`src/rtl/issue_arbiter.sv`:
```
// Issue arbiter: grants int/ls/mult/div issue queues against a shared
// common data bus (CDB) reservation shift register.
// Optional divider path is compiled in with `define ISSUE_ARBITER_DIV_EN.
module issue_arbiter #(
  parameter int unsigned LAT_MULT = 4,
  parameter int unsigned LAT_DIV  = 7
) (
  input  logic               clk,
  input  logic               reset_n,
  input  logic               issueint_ready,
  input  logic               issuels_ready,
  input  logic               issuemult_ready,
  input  logic               issuediv_ready,
  output logic               issueint_done,
  output logic               issuels_done,
  output logic               issuemult_done,
  output logic               issuediv_done,
  output logic [LAT_DIV-1:0] cdb_resv,
  output logic               div_busy
);

  // Round-robin pointer for the int/ls pair sharing CDB slot 1.
  typedef enum logic {
    RR_INT = 1'b0,
    RR_LS  = 1'b1
  } rr_t;

  rr_t               rr;
  rr_t               rr_next;
  logic [LAT_DIV-1:0] resv;
  logic [LAT_DIV-1:0] resv_next;

  logic int_grant;
  logic ls_grant;
  logic mult_grant;
  logic div_grant;
  logic div_busy_int;

  logic slot1_free;
  logic mult_slot_free;

  assign slot1_free     = ~resv[0];
  assign mult_slot_free = ~resv[LAT_MULT-1];

  // int/ls arbitration for slot 1; pointer only moves on real contention.
  always_comb begin
    int_grant = 1'b0;
    ls_grant  = 1'b0;
    rr_next   = rr;
    if (reset_n && slot1_free) begin
      if (issueint_ready && issuels_ready) begin
        if (rr == RR_INT) begin
          int_grant = 1'b1;
          rr_next   = RR_LS;
        end else begin
          ls_grant  = 1'b1;
          rr_next   = RR_INT;
        end
      end else if (issueint_ready) begin
        int_grant = 1'b1;
      end else if (issuels_ready) begin
        ls_grant = 1'b1;
      end
    end
  end

  // Multiplier is fully pipelined: only the CDB slot gates it.
  always_comb begin
    mult_grant = reset_n & issuemult_ready & mult_slot_free;
  end

`ifdef ISSUE_ARBITER_DIV_EN
  logic [3:0] busy_cnt;
  logic       div_slot_free;

  assign div_slot_free = ~resv[LAT_DIV-1];
  assign div_busy_int  = (busy_cnt != '0);

  // Divider grant: unit idle and its far CDB slot unclaimed.
  always_comb begin
    div_grant = reset_n & issuediv_ready & ~div_busy_int & div_slot_free;
  end

  // Non-pipelined divider occupancy counter.
  always_ff @(posedge clk or negedge reset_n) begin
    if (!reset_n) begin
      busy_cnt <= '0;
    end else if (div_grant) begin
      busy_cnt <= 4'(LAT_DIV - 1);
    end else if (busy_cnt != '0) begin
      busy_cnt <= busy_cnt - 4'd1;
    end
  end
`else
  logic unused_div_ready;

  assign unused_div_ready = issuediv_ready;
  assign div_busy_int     = 1'b0;

  // Divider path not built: never granted.
  always_comb begin
    div_grant = 1'b0;
  end
`endif

  // Reservation shift: every slot moves one cycle closer; a grant of
  // latency L lands at bit L-2 because it is L-1 cycles ahead next cycle.
  // Latency-1 grants need no future reservation.
  always_comb begin
    resv_next = {1'b0, resv[LAT_DIV-1:1]};
    if (mult_grant) begin
      resv_next[LAT_MULT-2] = 1'b1;
    end
    if (div_grant) begin
      resv_next[LAT_DIV-2] = 1'b1;
    end
  end

  // State register for pointer and reservations.
  always_ff @(posedge clk or negedge reset_n) begin
    if (!reset_n) begin
      rr   <= RR_INT;
      resv <= '0;
    end else begin
      rr   <= rr_next;
      resv <= resv_next;
    end
  end

  assign issueint_done  = int_grant;
  assign issuels_done   = ls_grant;
  assign issuemult_done = mult_grant;
  assign issuediv_done  = div_grant;
  assign cdb_resv       = resv;
  assign div_busy       = reset_n & div_busy_int;

endmodule

```
`config.mk`:
```
export PLATFORM = asap7
export DESIGN_NAME = issue_arbiter
export DESIGN_NICKNAME = d
export VERILOG_FILES = /design/src/rtl/issue_arbiter.sv
export SDC_FILE = /design/constraint.sdc
export NUM_CORES = 1
export LEC_CHECK = 0
export BUFFER_PORTS_ARGS = -buffer_cell BUFx4_ASAP7_75t_R
export CORE_AREA = 2 2 6.1 6.3
export CORNER = BC
export CTS_CLUSTER_SIZE = 28
export DETAILED_ROUTE_END_ITERATION = 8
export DIE_AREA = 0 0 8.1 8.3
export PLACE_DENSITY = 0.5
export REMOVE_ABC_BUFFERS = 1
export SLEW_MARGIN = 20
export SYNTH_ARGS = -nofsm -noshare
export SYNTH_HDL_FRONTEND = slang
export SYNTH_SLANG_ARGS = --single-unit
```
`constraint.sdc`:
```
# times in ps, capacitances in fF
create_clock -name clk -period 135 [get_ports clk]
set_input_delay 6.75 -clock clk [delete_from_list [all_inputs] [get_ports clk]]
set_output_delay 6.75 -clock clk [all_outputs]
set_load 2 [all_outputs]
```
==> results of run 1 <==
## state kept, by name (all words and copies together), names as in the netlist
name / flops
rr: 1
cdb_resv: 3
## area by class of cell
| class | instances | area share |
|---|---|---|
| Tie cell | 10 | 0.08065 |
| Multi-Input combinational cell | 7 | 0.1425 |
| Sequential cell | 4 | 0.2796 |
| Clock buffer | 3 | 0.04032 |
| Timing Repair Buffer | 15 | 0.2634 |
| Inverter | 4 | 0.03226 |
| Tap cell | 30 | 0.1613 |
## cells in the mapped netlist
cell type    number
DFFASRHQNx1       4
INVx1             4
OA21x2            1
XNOR2x1           1
NAND2x1           1
AND3x1            1
AND2x2            1
BUFx2             6
TIELOx1           1
TIEHIx1           1
AND4x2            2
## worst max-delay path: cells and delay by family (launching register included)
family	cells	cell delay, ps
buffers and inverters	1	19
flip-flops	1	43
AND/OR/NAND/NOR	2	36
## power groups by stage
stage / Clock [mW] / Combinational [mW] / Sequential, mW
CTS: 0.0473 / 0.0497 / 0.0508
global route: 0.0499 / 0.0540 / 0.0515
global placement: 0 / 0.0355 / 0.0554
detailed placement: 0 / 0.0358 / 0.0552
floorplan: 0 / 0.0204 / 0.0547
finish: 0.0463 / 0.0514 / 0.0509
## worst paths after layout
check                         startpoint      endpoint  slack [ps]  depth (start not counted)
min in group clk           issuels_ready            rr           9                          3
hold / removal                   reset_n   cdb_resv[1]           7                          3
max in group asynchronous        reset_n   cdb_resv[2]         116                          3
setup reg to reg             cdb_resv[0]            rr          27                          2
setup / recovery                      rr  issuels_done           6                          3
hold reg to reg              cdb_resv[2]   cdb_resv[1]          33                          1
## stage by stage
| step | cells | total power [mW] | setup WS [ps] | hold WS (ps) |
|---|---|---|---|---|
| 3_5_place_dp | 65 | 0.09099 | 24.20 | 9.986 |
| 4_1_cts | 71 | 0.1479 | 0.4635 | 0.2703 |
| 2_1_floorplan | 25 | 0.07504 | 30.56 | -10.15 |
| 6_report | 73 | 0.1486 | 5.945 | 6.908 |
| 5_1_grt | 73 | 0.1553 | 1.401 | 7.480 |
| 3_3_place_gp | 65 | 0.09093 | 23.90 | 9.851 |
## metal layers
layer	up-vias	global-route usage	share of wire
M6	0	0	0
M1	92	-	-
M7	-	0	0
M3	22	0.02368	0.41
M4	12	0.02040	0.17
M2	102	0.01970	0.25
M5	0	0.01493	0.14
## kinds of logic (layout without fill, tap and decap cells)
family / count (synthesis) / in the layout / share of synthesized area
flip-flops: 4 / 4 / 0.5073
AND/OR/NAND/NOR: 5 / 5 / 0.1659
buffers and inverters: 10 / 22 / 0.2049
XOR/XNOR: 1 / 1 / 0.05854
other: 2 / 10 / 0.02927
AO/OA/AOI/OAI: 1 / 1 / 0.03415
## cells in the final DEF (no fill, tap or decap), drive strengths merged
cell type	instances
DFFASRHQN	4
OA21	1
TIELO	6
XNOR2	1
NAND2	1
INV	4
AND2	1
AND3	1
BUF	18
AND4	2
TIEHI	4
## what timing repair did
action,in CTS,in global routing
hold endpoints to repair,4,1
resized for setup,0,1
setup buffers,1,1
gates cloned,0,0
pin swaps,0,1
hold buffers,2,1
endpoints found under the setup margin,1,1
==> impl_metrics.json, run 1 <==
{
  "synth.yosys.seq_area_share": 0.5073,
  "wire_per_inst_um": 1.041,
  "grt_pass1_vias": 241,
  "syn2layout_area_growth_pct": 81.46,
  "num_vias": 228,
  "tightest_slew_ps": 27.76,
  "hpwl_um": 67,
  "cellLeakagePower_nw": 2.383,
  "postSynthAreaPerCell_um2": 0.1300,
  "yosys_warnings": 1,
  "routed_via_density": 3.123,
  "drc": 0,
  "fin_crit_ps": 129.1,
  "netlist.area_leader.share": 0.5073,
  "first_pass_iters": 2,
  "die_height_um": 8.300,
  "pwr-share-comb": 0.346,
  "wl_m3_um": 31,
  "slew_violations": 0,
  "antenna_left": 0,
  "antennaDiodeCount": 0,
  "wl_m4_um": 13,
  "numCtsBuffers": 3,
  "crit_path_start_kind": "flip-flop",
  "multi_input_area_um2": 0.7727,
  "nets": 51,
  "grt_pass1_wl_um": 116,
  "track_usage": 0.01535,
  "syn_inst": 23,
  "portBuffers": 10,
  "pwr-share-seq": 0.343,
  "slowest_delay_ps": 43,
  "hold_path_class": "in -> async",
  "power_frac_clock": 0.311,
  "cts.reportedPaths.clkPinSlew_ps": 7,
  "yosysTopAreaCell": "DFFASRHQNx1",
  "grt_max_degree": 6,
  "rows": 15,
  "syn_area_um2": 2.989,
  "overflow": 0,
  "drv_cap": 0,
  "n_fill_cell": 99,
  "endpoint_kind": "primary output",
  "drtIter0Drc": 1,
  "clockBufferDepth": 2,
  "arrival_ps": 122,
  "power_density_mw_per_mm2": 27390,
  "max_slew_margin": 0.9133,
  "skew_ps": 0.9137,
  "hold_violations": 0,
  "stdcell_area_um2": 5.424,
  "cts_tree": "built",
  "path_max_fanout": 2,
  "wirelength_um": 76,
  "final.setup.tns_ps": 0,
  "peakVddDrop_mv": 3.894,
  "clk_latency_ps": 25,
  "fp.coreArea_um2": 16.18,
  "htreeDepth": 1,
  "path_cells": "NAND2x1 -> AND4x2 -> BUFx4",
  "path_class": "reg -> out",
  "crit_required_ps": 128,
  "synth_area_leaders": "DFFASRHQNx1, BUFx2, AND4x2, INVx1, XNOR2x1",
  "ys_types": 11,
  "cp_slowest_cell": "DFFASRHQNx1",
  "die_w_um": 8.100,
  "wl_m2_um": 19,
  "synth-seq-cells": 4,
  "max_freq_mhz": 7749,
  "p_int_mw": 0.1046,
  "switchingPower_mw": 0.04391,
  "drive_above_1_share": 0.5116,
  "regArea_um2": 1.516,
  "sw_frac_of_total": 0.2956,
  "setup_viol": 0,
  "cts.sinks": 4,
  "gp_congestion": 0.4906,
  "final_core_util": 0.3351,
  "root_buffer": "BUFx2",
  "period_share": 0.9560,
  "ios": 18,
  "status": "complete, no violations",
  "placed_cell_area_um2": 4.797,
  "rsz0062_at_grt": "false",
  "start_util": 0.1847,
  "dieArea_um2": 67.23
}
Power figures use the tool's default switching activity.
==> inputs of run 2 (changes only) <==
REMOVE_ABC_BUFFERS = unset   (was 1)
==> run 2 against run 1 <==
  * Die area did not move
  * Cell area is 0.81% higher
  * Clock power increased by 2%
  * Fmax is 2.0% lower
  * Flip-flop and latch count did not move
  * Combinational power rose by 14%
  * Total power increased by 6.6%
  * Via count grew 7.9%
  * Critical endpoint unchanged
  * Worst hold slack gained 0.14 ps
==> impl_metrics.json, run 2 (synthesized netlist as in run 1, its figures left out) <==
{
  "ios": 18,
  "numCtsBuffers": 3,
  "layout_common_cells": "BUFx4, TIELOx1, BUFx2",
  "crit_required_ps": 128,
  "regArea_um2": 1.516,
  "syn2layout_area_growth_pct": 82.92,
  "root_buffer": "BUFx2",
  "skew_ps": 0.7123,
  "grt_pass1_wl_um": 121,
  "slew_violations": 0,
  "overflow": 0,
  "power_density_mw_per_mm2": 28970,
  "power_frac_clock": 0.297,
  "cellLeakagePower_nw": 2.427,
  "hold_path_class": "in -> async",
  "fin_crit_ps": 131.6,
  "drive_above_1_share": 0.5116,
  "sw_frac_of_total": 0.2923,
  "clockBufferDepth": 2,
  "wire_per_inst_um": 1.055,
  "n_fill_cell": 91,
  "wl_m4_um": 11,
  "hold_violations": 0,
  "nets": 51,
  "routed_via_density": 3.370,
  "antennaDiodeCount": 0,
  "peakVddDrop_mv": 4.325,
  "largest_reg_flops": 3,
  "stdcell_area_um2": 5.468,
  "htreeDepth": 1,
  "drc": 0,
  "pwr-share-seq": 0.332,
  "fp.coreArea_um2": 16.18,
  "grt_max_degree": 6,
  "p_int_mw": 0.1121,
  "hpwl_um": 64.30,
  "placed_cell_area_um2": 4.797,
  "cts.reportedPaths.clkPinSlew_ps": 7,
  "setup_viol": 0,
  "final_core_util": 0.3378,
  "dieArea_um2": 67.23,
  "period_share": 0.9751,
  "ff2ff_path_depth": 2,
  "drtIter0Drc": 22,
  "tightest_slew_ps": 28.20,
  "final_common_cell": "BUFx4",
  "wl_m3_um": 28,
  "first_pass_iters": 2,
  "track_usage": 0.01556,
  "num_vias": 246,
  "grt_pass1_vias": 257,
  "path_class": "reg -> out",
  "cts_tree": "built",
  "status": "complete, no violations",
  "max_freq_mhz": 7597,
  "antenna_left": 0,
  "pwr-share-comb": 0.371,
  "switchingPower_mw": 0.04629,
  "clk_latency_ps": 25,
  "rows": 15,
  "whs_ps": 7.044,
  "drv_cap": 0,
  "die_w_um": 8.100,
  "final.setup.tns_ps": 0,
  "cts.sinks": 4,
  "arrival_ps": 125,
  "endpoint_kind": "primary output",
  "multi_input_area_um2": 0.7727,
  "portBuffers": 10,
  "wirelength_um": 77,
  "die_height_um": 8.300,
  "power_mw": 0.1584,
  "wl_m2_um": 27,
  "start_util": 0.1847,
  "max_slew_margin": 0.9119,
  "path_max_fanout": 3,
  "gp_congestion": 0.4815,
  "crit_path_start_kind": "flip-flop"
}
[run 2: changes by cell type in the layout (fill, tap and decap cells not counted)]
cell    previous run  this run
BUFx4              9         8
BUFx6f             0         1
[run 2: cell type report]
cell class                 instances  share of cell area
sequential                         4              0.2773
timing repair buffer              15              0.2693
tap                               30              0.1600
multi-input combinational          7              0.1413
tie                               10             0.08000
clock buffer                       3             0.04000
inverter                           4             0.03200
[run 2: power groups by stage]
| stage | Combinational, mW | Sequential (mW) | Clock [mW] |
|---|---|---|---|
| 2_1_floorplan | 0.0242 | 0.0547 | 0 |
| 3_3_place_gp | 0.0355 | 0.0554 | 0 |
| 3_5_place_dp | 0.0355 | 0.0555 | 0 |
| 4_1_cts | 0.0487 | 0.0527 | 0.0475 |
| 5_1_grt | 0.0621 | 0.0527 | 0.0507 |
| 6_report | 0.0588 | 0.0525 | 0.0470 |
[run 2: through the flow]
stage	setup slack [ps]	std cells
6_report	3.367	73
5_1_grt	-0.07058	73
4_1_cts	0.002789	72
3_5_place_dp	23.64	65
3_3_place_gp	23.95	65
2_1_floorplan	30.56	31
[run 2: final timing paths]
check / slack, ps / to / from
worst max-delay path: 3 / issuels_done / rr
worst min-delay path: 7 / rr / reset_n
worst max register to register: 27 / rr / cdb_resv[0]
worst min register to register: 33 / cdb_resv[1] / cdb_resv[2]
max in group asynchronous: 116 / cdb_resv[0] / reset_n
min in group clk: 8 / rr / issuels_ready
[run 2: what timing repair did]
item	CTS	global route
setup buffers	1	1
pin swaps	0	3
resized for setup	0	3
hold endpoints to repair	5	0
setup endpoints to repair	2	2
hold buffers	3	0
[run 2: layer usage]
layer,track usage,share of wire,up-vias
M7,0,0,-
M6,0,0,0
M5,0.009956,0.12,0
M4,0.01860,0.14,12
M3,0.02368,0.36,21
M2,0.02648,0.35,122
M1,-,-,91
[run 2: worst max-delay path, cell delays in order, from the launching register on]
cell	delay, ps
DFFASRHQNx1	46
NAND2x1	13
AND4x2	27
BUFx6f	13
==> inputs of run 3 (changes only) <==
PLACE_DENSITY = unset   (was 0.5)
REMOVE_ABC_BUFFERS = 1   (was unset)
SKIP_CTS_REPAIR_TIMING = 1   (was unset)
==> run 3 against run 2 <==
  * Non-clock buffer count down 1
  * Sequential power about the same
  * Fmax about the same
  * Combinational power down 15%
  * Largest power group is now registers
  * Highest routed layer unchanged
==> impl_metrics.json, run 3 (synthesized netlist as in run 1, its figures left out) <==
{
  "htreeDepth": 1,
  "largest_reg_flops": 3,
  "start_util": 0.1847,
  "tightest_slew_ps": 28.22,
  "cellLeakagePower_nw": 2.363,
  "layout_common_cells": "BUFx4, TIELOx1, BUFx2",
  "skew_ps": 0.6808,
  "finalNonFillerCells": 72,
  "drtIter0Drc": 2,
  "drc": 0,
  "syn2layout_area_growth_pct": 79.99,
  "wl_m4_um": 16,
  "ios": 18,
  "overflow": 0,
  "fin_crit_ps": 131.5,
  "crit_buf_inv": 1,
  "antenna_left": 0,
  "drv_cap": 0,
  "cts_tree": "built",
  "die_height_um": 8.300,
  "clk_latency_ps": 25,
  "use_m2": 0.01865,
  "max_freq_mhz": 7603,
  "routed_via_density": 3.111,
  "fp.coreArea_um2": 16.18,
  "portBuffers": 10,
  "cp_top_family": "flip-flops",
  "cts.reportedPaths.clkPinSlew_ps": 7,
  "cp_slowest_cell": "DFFASRHQNx1",
  "rsz0062_at_grt": "true",
  "track_usage": 0.01451,
  "antennaDiodeCount": 0,
  "m3_usage": 0.02136,
  "numCtsBuffers": 3,
  "final_common_cell": "BUFx4",
  "peakVddDrop_mv": 5.523,
  "grt_pass1_wl_um": 111,
  "crit_required_ps": 128,
  "drive_above_1_share": 0.5000,
  "hold_path_class": "in -> async",
  "power_density_mw_per_mm2": 27780,
  "slowest_delay_ps": 46,
  "dp_cells": 65,
  "endpoint_kind": "primary output",
  "wl_m2_um": 22,
  "grtUsagem4": 0.02519,
  "slew_violations": 0,
  "power_mw": 0.1495,
  "die_w_um": 8.100,
  "path_max_fanout": 3,
  "nets": 50,
  "period_share": 0.9743,
  "clockBufferDepth": 2,
  "wl_m3_um": 30,
  "crit_path_start_kind": "flip-flop",
  "first_pass_iters": 2,
  "rows": 15,
  "grt_max_degree": 9,
  "dieArea_um2": 67.23,
  "status": "complete, no violations",
  "grt_pass1_vias": 231,
  "path_cells": "NAND2x1 -> AND4x2 -> BUFx6f",
  "num_vias": 224,
  "hold_violations": 0,
  "max_slew_margin": 0.9118,
  "arrival_ps": 125,
  "wire_per_inst_um": 1.069,
  "wirelength_um": 77,
  "path_class": "reg -> out",
  "globalRoute.busiestLayer": "M4",
  "hpwl_um": 63.80,
  "final_core_util": 0.3324,
  "cts.sinks": 4,
  "setup_viol": 0,
  "gp_congestion": 0.4908,
  "root_buffer": "BUFx2"
}
-- run 3: cell types whose count changed in the layout (fill, tap and decap cells not counted), sizes merged --
cell  before  now
BUF       18   17
-- run 3: cell type report --
| type | instances | area, um^2 |
|---|---|---|
| Fill cell | 90 | 10.80 |
| Sequential cell | 4 | 1.516 |
| Timing Repair Buffer | 14 | 1.385 |
| Tap cell | 30 | 0.8748 |
| Multi-Input combinational cell | 7 | 0.7727 |
| Tie cell | 10 | 0.4374 |
| Clock buffer | 3 | 0.2187 |
| Inverter | 4 | 0.1750 |
-- run 3: layer usage --
metal	vias up	part of all wire
M7	-	0
M6	0	0
M5	0	0.10
M4	10	0.21
M3	21	0.39
M2	104	0.29
M1	89	-
-- run 3: where the power goes --
part	total, mW	internal, mW	leakage, nW	switching (mW)
Combinational	0.0499	0.0302	1.78	0.0198
Clock	0.0469	0.0292	0.130	0.0177
Sequential	0.0526	0.0458	0.450	0.00683
Total	0.149	0.105	2.36	0.0443
-- run 3: path summary, 6_finish.rpt --
check / from / cells after the start / to / slack, ps
max in group asynchronous: reset_n / 3 / cdb_resv[0] / 116
worst min-delay path: reset_n / 3 / cdb_resv[2] / 7
min in group clk: issuels_ready / 3 / rr / 8
worst max-delay path: rr / 3 / issuels_done / 3
worst max register to register: cdb_resv[0] / 2 / rr / 28
worst min register to register: cdb_resv[1] / 1 / cdb_resv[0] / 33
-- run 3: tightest hold or removal path, delay by kind of cell --
| kind | cells | cell delay, ps |
|---|---|---|
| buffers and inverters | 3 | 45 |
-- run 3: stage by stage --
stage	setup TNS, ps	setup WS (ps)	hold WS (ps)	area [um^2]
floorplan	0	30.56	-10.15	2.901
global placement	0	23.22	9.348	4.797
detailed placement	0	22.87	9.926	4.797
CTS	-4.488	-4.488	-19.38	5.016
global route	-1.126	-1.126	7.318	5.380
finish	0	3.470	7.143	5.380
